File: config.mk
export PLATFORM = asap7
export DESIGN_NAME = fwd_scoreboard
export DESIGN_NICKNAME = d
export VERILOG_FILES = /design/src/rtl/pipe_pkg.sv /design/src/rtl/fwd_select.sv /design/src/rtl/fwd_scoreboard.sv
export SDC_FILE = /design/constraint.sdc
export NUM_CORES = 1
export LEC_CHECK = 0
export BUFFER_PORTS_ARGS = -buffer_cell BUFx2_ASAP7_75t_R
export CORE_ASPECT_RATIO = 1.5
export CORE_UTILIZATION = 55
export CORNER = TC
export CTS_CLUSTER_DIAMETER = 8
export DETAILED_ROUTE_END_ITERATION = 8
export PLACE_DENSITY = 0.89
export SKIP_CTS_REPAIR_TIMING = 1
export SLEW_MARGIN = 25
export SYNTH_ARGS = -nofsm -noshare
export SYNTH_HDL_FRONTEND = slang
export SYNTH_SLANG_ARGS = --single-unit
File: constraint.sdc
# times in ps, capacitances in fF
create_clock -name clk -period 1320 [get_ports clk]
set_input_delay 132 -clock clk [delete_from_list [all_inputs] [get_ports clk]]
set_output_delay 132 -clock clk [all_outputs]
set_load 5 [all_outputs]
File: src/rtl/pipe_pkg.sv
// Shared forwarding encodings and the in-flight slot record.
package pipe_pkg;

    // fwd_sel encoding: 0 selects the register file, SEL_SLOT+k selects slot k
    localparam int unsigned SEL_RF     = 0;
    localparam int unsigned SEL_SLOT   = 1;

    // Slot field widths are fixed here; AW must not exceed SLOT_DST_W and
    // $clog2(DEPTH) must not exceed SLOT_CNT_W
    localparam int unsigned SLOT_DST_W = 8;
    localparam int unsigned SLOT_CNT_W = 4;

    typedef struct packed {
        logic                  valid;
        logic                  we;
        logic [SLOT_DST_W-1:0] dst;
        logic [SLOT_CNT_W-1:0] cnt;
    } slot_t;

    // Slot as it looks one stage further down: countdown saturates at zero
    function automatic slot_t slot_advance(input slot_t s);
        slot_t r;
        r = s;
        if (s.cnt != '0) begin
            r.cnt = s.cnt - 1'b1;
        end
        return r;
    endfunction

endpackage

File: src/rtl/fwd_select.sv
// Per-source hazard match, youngest-first priority and operand mux.
module fwd_select #(
    parameter int DW    = 32,
    parameter int AW    = 5,
    parameter int DEPTH = 3,
    parameter int SW    = $clog2(DEPTH+1)
) (
    input  logic [DEPTH-1:0]                     slot_valid,
    input  logic [DEPTH-1:0]                     slot_we,
    input  logic [DEPTH-1:0]                     slot_ready,
    input  logic [DEPTH*pipe_pkg::SLOT_DST_W-1:0] slot_dst,
    input  logic [AW-1:0]                        src_addr,
    input  logic [DW-1:0]                        src_rdata,
    input  logic [DEPTH*DW-1:0]                  stage_data,
    output logic [DW-1:0]                        operand,
    output logic [SW-1:0]                        fwd_sel,
    output logic                                 hazard
);
    import pipe_pkg::*;

    logic                  hit;
    logic [SLOT_DST_W-1:0] src_ext;

    assign src_ext = SLOT_DST_W'(src_addr);

    // First matching slot from slot 0 upward wins; register 0 never matches
    always_comb begin
        hit     = 1'b0;
        hazard  = 1'b0;
        fwd_sel = SW'(SEL_RF);
        operand = src_rdata;
        for (int unsigned k = 0; k < DEPTH; k++) begin
            if (!hit && slot_valid[k] && slot_we[k] && src_ext != '0 &&
                slot_dst[k*SLOT_DST_W +: SLOT_DST_W] == src_ext) begin
                hit = 1'b1;
                if (slot_ready[k]) begin
                    fwd_sel = SW'(SEL_SLOT + k);
                    operand = stage_data[k*DW +: DW];
                end else begin
                    hazard = 1'b1;
                end
            end
        end
    end

endmodule

File: src/rtl/fwd_scoreboard.sv
// In-flight destination tracker with operand forwarding and load-use stall.
module fwd_scoreboard #(
    parameter int DW    = 32,
    parameter int AW    = 5,
    parameter int NSRC  = 2,
    parameter int DEPTH = 3
) (
    input  logic                              clk,
    input  logic                              reset,
    input  logic                              issue_valid,
    input  logic                              issue_we,
    input  logic [AW-1:0]                     issue_dst,
    input  logic [$clog2(DEPTH)-1:0]          issue_lat,
    input  logic [NSRC*AW-1:0]                src_addr,
    input  logic [NSRC*DW-1:0]                src_rdata,
    input  logic [DEPTH*DW-1:0]               stage_data,
    input  logic                              flush,
    output logic [NSRC*DW-1:0]                operand,
    output logic [NSRC*$clog2(DEPTH+1)-1:0]   fwd_sel,
    output logic                              stall,
    output logic [31:0]                       stall_cnt
);
    import pipe_pkg::*;

    localparam int SW = $clog2(DEPTH+1);

    slot_t                         slots [DEPTH];
    logic [DEPTH-1:0]              slot_valid;
    logic [DEPTH-1:0]              slot_we;
    logic [DEPTH-1:0]              slot_ready;
    logic [DEPTH*SLOT_DST_W-1:0]   slot_dst;
    logic [NSRC-1:0]               hazard;
    logic                          accept;

    // Flatten slot records into the vectors consumed by each selector
    always_comb begin
        slot_valid = '0;
        slot_we    = '0;
        slot_ready = '0;
        slot_dst   = '0;
        for (int unsigned k = 0; k < DEPTH; k++) begin
            slot_valid[k]                        = slots[k].valid;
            slot_we[k]                           = slots[k].we;
            slot_ready[k]                        = (slots[k].cnt == '0);
            slot_dst[k*SLOT_DST_W +: SLOT_DST_W] = slots[k].dst;
        end
    end

    for (genvar n = 0; n < NSRC; n++) begin : g_src
        fwd_select #(
            .DW    (DW),
            .AW    (AW),
            .DEPTH (DEPTH),
            .SW    (SW)
        ) u_sel (
            .slot_valid (slot_valid),
            .slot_we    (slot_we),
            .slot_ready (slot_ready),
            .slot_dst   (slot_dst),
            .src_addr   (src_addr[n*AW +: AW]),
            .src_rdata  (src_rdata[n*DW +: DW]),
            .stage_data (stage_data),
            .operand    (operand[n*DW +: DW]),
            .fwd_sel    (fwd_sel[n*SW +: SW]),
            .hazard     (hazard[n])
        );
    end

    assign stall  = issue_valid & (|hazard) & ~reset;
    assign accept = issue_valid & ~stall & ~flush;

    // Slot pipeline: insert at slot 0 (or a bubble), shift down, retire the last
    always_ff @(posedge clk or posedge reset) begin
        if (reset) begin
            for (int unsigned k = 0; k < DEPTH; k++) begin
                slots[k] <= '0;
            end
        end else if (flush) begin
            for (int unsigned k = 0; k < DEPTH; k++) begin
                slots[k] <= '0;
            end
        end else begin
            if (accept) begin
                slots[0] <= '{valid: 1'b1, we: issue_we,
                              dst: SLOT_DST_W'(issue_dst),
                              cnt: SLOT_CNT_W'(issue_lat)};
            end else begin
                slots[0] <= '0;
            end
            for (int unsigned k = 1; k < DEPTH; k++) begin
                slots[k] <= slot_advance(slots[k-1]);
            end
        end
    end

    // Saturating count of refused issue cycles
    always_ff @(posedge clk or posedge reset) begin
        if (reset) begin
            stall_cnt <= '0;
        end else if (stall && stall_cnt != '1) begin
            stall_cnt <= stall_cnt + 32'd1;
        end
    end

endmodule

==> results.json, run 1 <==
{
  "hold_depth": 1,
  "slowest_stage": "AND4x1",
  "worst_setup_path_start_kind": "input port",
  "worstPathCellList": "BUFx2 > XOR2x2 > AND4x1 > AND4x1 > BUFx3 > NAND2x1 > OA211x2 > AOI211x1 > AO21x1 > BUFx2",
  "crit_buf_inv": 3,
  "finalSetupViolations": 0,
  "cts_tree": "done",
  "timing.fmax_ghz": 1.43,
  "final_cells": 1133,
  "coreArea_um2": 154,
  "grt_pass1_vias": 7421,
  "rsz0062_at_grt": "no",
  "clock_sinks": 61,
  "crit_type": "input port to output pin",
  "finalHoldViolCount": 0,
  "p_total_mw": 0.112,
  "fp.dieH_um": 17.4,
  "timing.rr.start": "slot_dst[2]",
  "power.density_nw_per_um2": 996,
  "dpl.cell_count": 1115,
  "finalMaxSlewViolations": 0,
  "die_w_um": 12.3,
  "synth_cells": 703,
  "worst-path-stages": 10,
  "rows": 56,
  "fin_area_um2": 112,
  "hold_path.class": "flip-flop to flip-flop",
  "synth.cell_area_um2": 86.8,
  "wirelength_m2_um": 657,
  "wl_per_cell_um": 2.05,
  "drc": 0,
  "tightest_slew_ps": 291,
  "slowest_delay_ps": 100,
  "max_slew_margin_pct": 9.02,
  "num-nets-final": 1198,
  "critPathTopFamily": "simple AND/OR/NAND/NOR gates",
  "h-tree-depth": 3,
  "power.leakage_nw": 84.2,
  "grt_max_degree": 67,
  "cts_root_buffer": "BUFx4",
  "overflow": 0,
  "fin_crit_sh_pct": 53.1,
  "maxCapViolations": 0,
  "dieArea_um2": 213,
  "insertion_delay_ps": 63,
  "clk_pin_slew_ps": 22,
  "r2r_cells": 9,
  "vias": 7785,
  "dpl.hpwl_mm": 1.84,
  "clockBufferDepth": 2,
  "rrSetupSlack_ps": 818,
  "dpl-instance-area_um2": 110,
  "finalSetupTns_ps": 0,
  "synth_seq_cells": 61,
  "seq_area_frac_synth_pct": 26.6,
  "initial_core_util_pct": 56.3,
  "io_pins": 283,
  "hold_end": "slot_valid[2]",
  "groute.usage.overall_pct": 13.0,
  "place.gp.congestion": 0.569,
  "wl_m4_um": 347,
  "hold_path.startpoint": "slot_valid[1]",
  "grt_pass1_wl_mm": 3.61,
  "worst_ir_drop_vdd_mv": 0.605,
  "dr.first_iter.drc_count": 192,
  "end_kind": "output pin",
  "reg2reg_to": "slot_we[0]",
  "cts_buffers": 9,
  "crit_fanout": 46,
  "arrival_ps": 569,
  "area_growth_pct": 29.5,
  "yosys.cell_types.count": 32,
  "syn_avg_cell_area_um2": 0.124,
  "period_needed_ps": 701,
  "crit_required_ps": 1188,
  "vias_per_cell": 6.87,
  "drive_above_1_share_pct": 41.6,
  "wl_m3_mm": 1.13,
  "n_antenna_cell": 0,
  "io_buffers": 282,
  "drtPass1Iterations": 4,
  "antenna_left": 0,
  "ys.warnings.count": 1,
  "finClkSkew_ps": 4.41,
  "finalWirelength_mm": 2.32,
  "outcome": "completed"
}
[placed cells by master (no fill, tap or decap), drive strengths merged]
cell type  synthesis  layout
AND2              17      17
AOI22              1       1
OA211             32      32
XNOR2             33      33
AOI211            66      66
AND5               1       1
TIEHI              1      61
OR2                6       6
AND4               6       6
NOR3               1       1
AND3              39      39
NAND2             38      38
AO21              69      69
AOI21             32      32
BUF               51     301
TIELO              1       2
INV              109     116
OR4               23      23
NOR2              54      54
XOR2              22      22
OA21               4       4
OR3               21      21
NAND3              5       5
OR5                5       5
DFFASRHQN         61      61
OAI21              5       5
[power breakdown]
part	leakage [nW]	internal [mW]	switching, mW
Combinational	73.0	0.0190	0.0204
Sequential	9.41	0.0344	0.000771
Clock	1.79	0.0148	0.0224
[metrics by stage]
stage / utilization (%) / worst slack (ps) / hold slack (ps)
finish: 72.9 / 619 / 55.9
global placement: 71.4 / 635 / 59.4
global route: 72.9 / 603 / 57.3
detailed placement: 71.4 / 631 / 59.5
CTS: 72.4 / 631 / 56.1
floorplan: - / 693 / 56.9
[area by class of cell]
type,instances,area (µm²)
fillers,804,41.9
flip-flops and latches,61,23.1
well taps,112,3.27
clock inverters,7,0.612
inverters,109,4.78
multi-input cells,480,55.1
tie cells,63,2.76
clock buffers,9,0.919
repair buffers,292,21.9
[worst max-delay path by stage]
stage	slack, ps	to	from
after floorplan	693	stall	reset
after global placement	635	operand[9]	src_addr[0]
after detailed placement	631	operand[3]	src_addr[2]
after CTS	631	operand[3]	src_addr[2]
after global routing	603	operand[11]	slots[28]
final	619	operand[11]	src_addr[2]
[registers in the layout, summed over array words and instances, names as in the netlist]
signal	cells
stall_cnt	32
slots	8
slot_we	3
slot_dst	15
slot_valid	3
[cell usage after synthesis (all sizes together)]
cell | count | area, µm²
OA21 | 4 | 0.408
INV | 109 | 4.77
TIELO | 1 | 0.0437
AOI211 | 66 | 11.5
NOR3 | 1 | 0.160
OA211 | 32 | 3.73
OR2 | 6 | 0.525
OR4 | 23 | 2.36
BUF | 51 | 3.79
OR5 | 5 | 0.583
NAND3 | 5 | 0.802
NOR2 | 54 | 4.78
AND5 | 1 | 0.117
OAI21 | 5 | 0.583
AND3 | 39 | 3.43
TIEHI | 1 | 0.0437
NAND2 | 38 | 3.32
XOR2 | 22 | 3.53
OR3 | 21 | 1.85
AOI21 | 32 | 3.73
DFFASRHQN | 61 | 23.1
AO21 | 69 | 6.04
XNOR2 | 33 | 5.32
AND4 | 6 | 0.612
AND2 | 17 | 1.49
AOI22 | 1 | 0.146
[layer usage]
layer	vias to the layer above	global-route usage, %	part of all wire, %
M1	2961	-	-
M2	4074	25.9	28
M6	2	0	0
M7	-	0	0
M5	2	6.19	7.8
M3	586	26.8	49
M4	160	4.57	15
[worst register-to-register path, stage by stage (launching register included)]
cell	delay (ps)
DFFASRHQNx1	77
XOR2x2	41
AND4x1	40
AND3x2	78
OR5x1	57
AO21x1	28
AO21x1	21
BUFx3	46
AND3x1	65
AND2x2	32
[logic make-up (layout without fill, tap and decap cells)]
family | Yosys count | in the layout | share of synthesized area, %
other | 2 | 63 | 0.101
buffers and inverters | 160 | 417 | 9.86
AO/OA/AOI/OAI | 209 | 209 | 30.2
AND/OR/NAND/NOR | 216 | 216 | 23.1
XOR/XNOR | 55 | 55 | 10.2
flip-flops | 61 | 61 | 26.6
No activity file was read; power rests on OpenSTA's default activity.
==> run 2, diff against run 1 <==
--- a/config.mk
+++ b/config.mk
@@ -7,11 +7,11 @@
 export LEC_CHECK = 0
 export BUFFER_PORTS_ARGS = -buffer_cell BUFx2_ASAP7_75t_R
 export CORE_ASPECT_RATIO = 1.5
-export CORE_UTILIZATION = 55
+export CORE_UTILIZATION = 51
 export CORNER = TC
 export CTS_CLUSTER_DIAMETER = 8
 export DETAILED_ROUTE_END_ITERATION = 8
-export PLACE_DENSITY = 0.89
+export PLACE_DENSITY = 0.84
 export SKIP_CTS_REPAIR_TIMING = 1
 export SLEW_MARGIN = 25
 export SYNTH_ARGS = -nofsm -noshare
==> constraint.sdc (replaced) <==
# times in ps, capacitances in fF
create_clock -name clk -period 690 [get_ports clk]
set_input_delay 69 -clock clk [delete_from_list [all_inputs] [get_ports clk]]
set_output_delay 69 -clock clk [all_outputs]
set_load 5 [all_outputs]
==> run 2 against run 1 <==
Compared with the run above:
- wire length rose by 1.6%
- worst setup slack lost 500 ps
- critical endpoint is now operand[49]
- first-iteration DRC count decreased by 19%
- critical path type is now flip-flop to output pin
- register-to-register slack got worse by 600 ps
- worst hold slack got worse by 31 ps
- sequential share of layout area down 0.19 points
==> results.json, run 2 (synthesized netlist as in run 1, its figures left out) <==
{
  "dieArea_um2": 228,
  "groute.usage.overall_pct": 12.2,
  "initial_core_util_pct": 52.4,
  "arrival_ps": 503,
  "period_needed_ps": 572,
  "n_antenna_cell": 0,
  "dpl.hpwl_mm": 1.93,
  "clockBufferDepth": 2,
  "finalSetupViolations": 0,
  "h-tree-depth": 3,
  "vias_per_cell": 6.80,
  "drive_above_1_share_pct": 41.7,
  "die_w_um": 12.7,
  "io_buffers": 282,
  "finalSetupTns_ps": 0,
  "crit_required_ps": 621,
  "drtPass1Iterations": 5,
  "wl_per_cell_um": 2.07,
  "largest_register_ffs": 32,
  "dr.first_iter.drc_count": 155,
  "dpl.cell_count": 1123,
  "drc": 0,
  "top_register": "stall_cnt",
  "final_cell_mix": "BUFx2, INVx1, AO21x1",
  "max_slew_margin_pct": 34.7,
  "antenna_left": 0,
  "power.leakage_nw": 85.5,
  "finalHoldViolCount": 0,
  "vias": 7741,
  "rsz0062_at_grt": "no",
  "final_common_cell": "BUFx2",
  "maxCapViolations": 0,
  "cts_root_buffer": "BUFx4",
  "io_pins": 283,
  "worst_ir_drop_vdd_mv": 1.20,
  "timing.fmax_ghz": 1.75,
  "final_cells": 1139,
  "slowest_delay_ps": 73,
  "worstPathCellList": "XOR2x2 > AND4x1 > AND3x2 > NAND2x1 > BUFx3 > AOI21x1 > AOI211x1 > AO21x1 > BUFx2",
  "fin_crit_sh_pct": 82.9,
  "finClkSkew_ps": 3.60,
  "grt_pass1_vias": 7284,
  "power.density_nw_per_um2": 2220,
  "overflow": 0,
  "worst_setup_path_start_kind": "flip-flop",
  "place.gp.congestion": 0.579,
  "hold_path.class": "input port to flip-flop",
  "clock_sinks": 61,
  "coreArea_um2": 166,
  "slowest_stage": "DFFASRHQNx1",
  "area_growth_pct": 30.6,
  "tightest_slew_ps": 209,
  "clk_pin_slew_ps": 13,
  "end_kind": "output pin",
  "fp.dieH_um": 18.0,
  "num-nets-final": 1200,
  "finalMaxSlewViolations": 0,
  "insertion_delay_ps": 64,
  "finalWirelength_mm": 2.35,
  "crit_fanout": 23,
  "grt_pass1_wl_mm": 3.60,
  "rows": 58,
  "grt_max_degree": 66,
  "cts_tree": "done",
  "crit_type": "flip-flop to output pin",
  "cts_buffers": 9,
  "outcome": "completed"
}
[run 2: through the flow]
step | instance area [µm²] | hold WS, ps | worst slack (ps) | total power [mW] | util (%)
global placement | 111 | 59.3 | 171 | 0.145 | 66.9
floorplan | 89.5 | 56.9 | 189 | 0.113 | -
CTS | 113 | 23.6 | 126 | 0.253 | 68.4
finish | 113 | 24.7 | 118 | 0.252 | 68.4
global route | 113 | 20.8 | 101 | 0.260 | 68.4
detailed placement | 111 | 60.0 | 167 | 0.145 | 66.9
[run 2: area by class of cell]
class | instances | area [µm²]
clock inverter | 6 | 0.554
inverter | 109 | 4.78
clock buffer | 10 | 1.94
sequential | 61 | 23.1
timing repair buffer | 294 | 21.8
multi-input combinational | 480 | 55.1
fill | 899 | 52.3
tap | 116 | 3.38
tie | 63 | 2.76
[run 2: report_power, final]
group / internal (mW) / switching, mW
Clock: 0.0623 / 0.0455
Combinational: 0.0364 / 0.0397
Sequential: 0.0665 / 0.00145
Total: 0.165 / 0.0867
[run 2: final timing paths]
path | start | to | slack [ps] | depth (start not counted)
max | slot_dst[2] | operand[49] | 118 | 9
min | issue_dst[0] | slot_dst[0] | 25 | 2
max reg2reg | slot_dst[2] | stall_cnt[11] | 214 | 9
min reg2reg | slot_valid[1] | slot_valid[2] | 58 | 1
max in group asynchronous | reset | stall_cnt[8] | 587 | 3
min in group asynchronous | reset | slots[29] | 55 | 3
[run 2: critical path: cells and delay by family, from the launching register on]
kind            cells  cell delay, ps
xor+xnor            1              41
buf+inv             2              92
compound gates      3              77
simple gates        3             138
flops               1              73
[run 2: layer usage]
layer / global-route usage [%] / share of wire (%) / wire length [µm]
M2: 24.9 / 30 / 715
M3: 24.9 / 49 / 1140
M4: 4.11 / 13 / 312
M5: 6.04 / 7.8 / 184
M6: 0 / 0 / 0
M7: 0 / 0 / 0
==> run 3, diff against run 2 <==
--- a/config.mk
+++ b/config.mk
@@ -7,11 +7,11 @@
 export LEC_CHECK = 0
 export BUFFER_PORTS_ARGS = -buffer_cell BUFx2_ASAP7_75t_R
 export CORE_ASPECT_RATIO = 1.5
-export CORE_UTILIZATION = 51
+export CORE_UTILIZATION = 46
 export CORNER = TC
 export CTS_CLUSTER_DIAMETER = 8
 export DETAILED_ROUTE_END_ITERATION = 8
-export PLACE_DENSITY = 0.84
+export PLACE_DENSITY = 0.8
 export SKIP_CTS_REPAIR_TIMING = 1
 export SLEW_MARGIN = 25
 export SYNTH_ARGS = -nofsm -noshare
==> constraint.sdc (replaced) <==
# times in ps, capacitances in fF
create_clock -name clk -period 487 [get_ports clk]
set_input_delay 48.7 -clock clk [delete_from_list [all_inputs] [get_ports clk]]
set_output_delay 48.7 -clock clk [all_outputs]
set_load 5 [all_outputs]
==> run 3 against run 2 <==
Compared with the run above:
- combinational power increased by 43%
- core utilization is 6.3 points lower
- via count is 2.1% higher
- register-to-register slack got worse by 190 ps
- largest power group unchanged
==> results.json, run 3 (synthesized netlist as in run 1, its figures left out) <==
{
  "outcome": "completed",
  "n_antenna_cell": 0,
  "die_w_um": 13.2,
  "hold_path.class": "input port to flip-flop",
  "cts_root_buffer": "BUFx4",
  "fin_crit_sh_pct": 98.7,
  "wl_m3_mm": 1.18,
  "coreArea_um2": 187,
  "place_ws_ps": 25.4,
  "dpl.cell_count": 1132,
  "grt_max_degree": 67,
  "rrSetupSlack_ps": 23,
  "crit_start": "slot_dst[9]",
  "worst-path-stages": 9,
  "finalSetupViolations": 0,
  "vias_per_cell": 6.80,
  "finalHoldViolCount": 0,
  "drtPass1Iterations": 2,
  "crit_fanout": 65,
  "overflow": 0,
  "power.density_nw_per_um2": 3170,
  "top_register": "stall_cnt",
  "dpl.hpwl_mm": 1.84,
  "maxCapViolations": 0,
  "finalMaxSlewViolations": 0,
  "clockBufferDepth": 2,
  "num-nets-final": 1215,
  "io_buffers": 282,
  "wl_m4_um": 291,
  "clk_pin_slew_ps": 13,
  "clock_sinks": 61,
  "final.setup.worst_slack_ps": 6.55,
  "cts_tree": "done",
  "timing.rr.start": "stall_cnt[2]",
  "worst_ir_drop_vdd_mv": 2.06,
  "largest_register_ffs": 32,
  "io_pins": 283,
  "antenna_left": 0,
  "insertion_delay_ps": 63,
  "grt_pass1_wl_mm": 3.60,
  "crit_buf_inv": 2,
  "grt_pass1_vias": 7286,
  "reg2reg_to": "stall_cnt[21]",
  "slowest_stage": "DFFASRHQNx1",
  "r2r_cells": 8,
  "critPathTopFamily": "simple AND/OR/NAND/NOR gates",
  "final_cells": 1162,
  "finClkSkew_ps": 3.74,
  "wirelength_m2_um": 758,
  "wl_per_cell_um": 2.08,
  "dieArea_um2": 249,
  "initial_core_util_pct": 46.4,
  "worst_setup_path_start_kind": "flip-flop",
  "timing.fmax_ghz": 2.08,
  "h-tree-depth": 3,
  "final_common_cell": "BUFx2",
  "vias": 7900,
  "worstPathCellList": "XOR2x2 > AND4x1 > AND4x2 > NAND3x1 > BUFx12 > NOR2x1 > AOI211x1 > AO21x1 > BUFx2",
  "drive_above_1_share_pct": 42.9,
  "end_kind": "output pin",
  "fp.dieH_um": 18.8,
  "finalSetupTns_ps": 0,
  "holdWs_ps": 6.09,
  "final_cell_mix": "BUFx2, INVx1, AO21x1",
  "multi_input_area_um2": 55.3,
  "period_needed_ps": 480,
  "finalWirelength_mm": 2.41,
  "power.leakage_nw": 91.9,
  "drc": 0,
  "tightest_slew_ps": 182,
  "crit_required_ps": 438,
  "dr.first_iter.drc_count": 108,
  "crit_type": "flip-flop to output pin",
  "regArea_um2": 23.1,
  "n_fill_cell": 990,
  "cts_buffers": 9,
  "place.gp.congestion": 0.538,
  "max_slew_margin_pct": 43.1,
  "hold_depth": 2,
  "area_growth_pct": 34.0,
  "cp-endpoint": "operand[60]",
  "slowest_delay_ps": 71,
  "groute.usage.overall_pct": 11.1,
  "arrival_ps": 432,
  "rows": 62
}
## run 3: cell count changes in the layout (fill, tap and decap cells not counted), sizes merged
cell / delta
BUF: +19
INV: -4
## run 3: how the worst min path moves through the flow
stage             startpoint             to  slack [ps]
2_1_floorplan   issue_dst[0]    slot_dst[0]          55
3_3_place_gp   slot_valid[0]  slot_valid[1]          59
3_5_place_dp   slot_valid[0]  slot_valid[1]          60
4_1_cts         issue_dst[3]    slot_dst[3]           5
5_1_grt         issue_lat[1]      slots[29]           3
6_report        issue_dst[3]    slot_dst[3]           6
## run 3: report_power, final
part	leakage, nW	switching, mW	internal (mW)
sequential	9.41	0.00189	0.0943
combinational	78.6	0.0559	0.0528
clock	3.89	0.0565	0.107
## run 3: per-layer routing
layer	vias to the layer above	GRT usage, %	part of all wire [%]
M6	0	0	0
M3	625	22.5	49
M2	4115	22.8	31
M5	0	5.78	7.7
M7	-	0	0
M4	166	3.29	12
M1	2994	-	-
## run 3: cell type report
cell class	instances	area share (%)
Clock buffer	14	2.21
Clock inverter	2	0.125
Inverter	109	4.11
Multi-Input combinational cell	480	47.5
Sequential cell	61	19.9
Tap cell	124	3.11
Tie cell	63	2.37
Timing Repair Buffer	309	20.7
## run 3: metrics by stage
stage,util [%],power [mW],area [µm²]
after detailed placement,59.6,0.205,111
after global placement,59.6,0.205,111
after floorplan,-,0.160,89.5
after CTS,61.0,0.369,114
after global routing,62.2,0.380,116
final,62.2,0.369,116
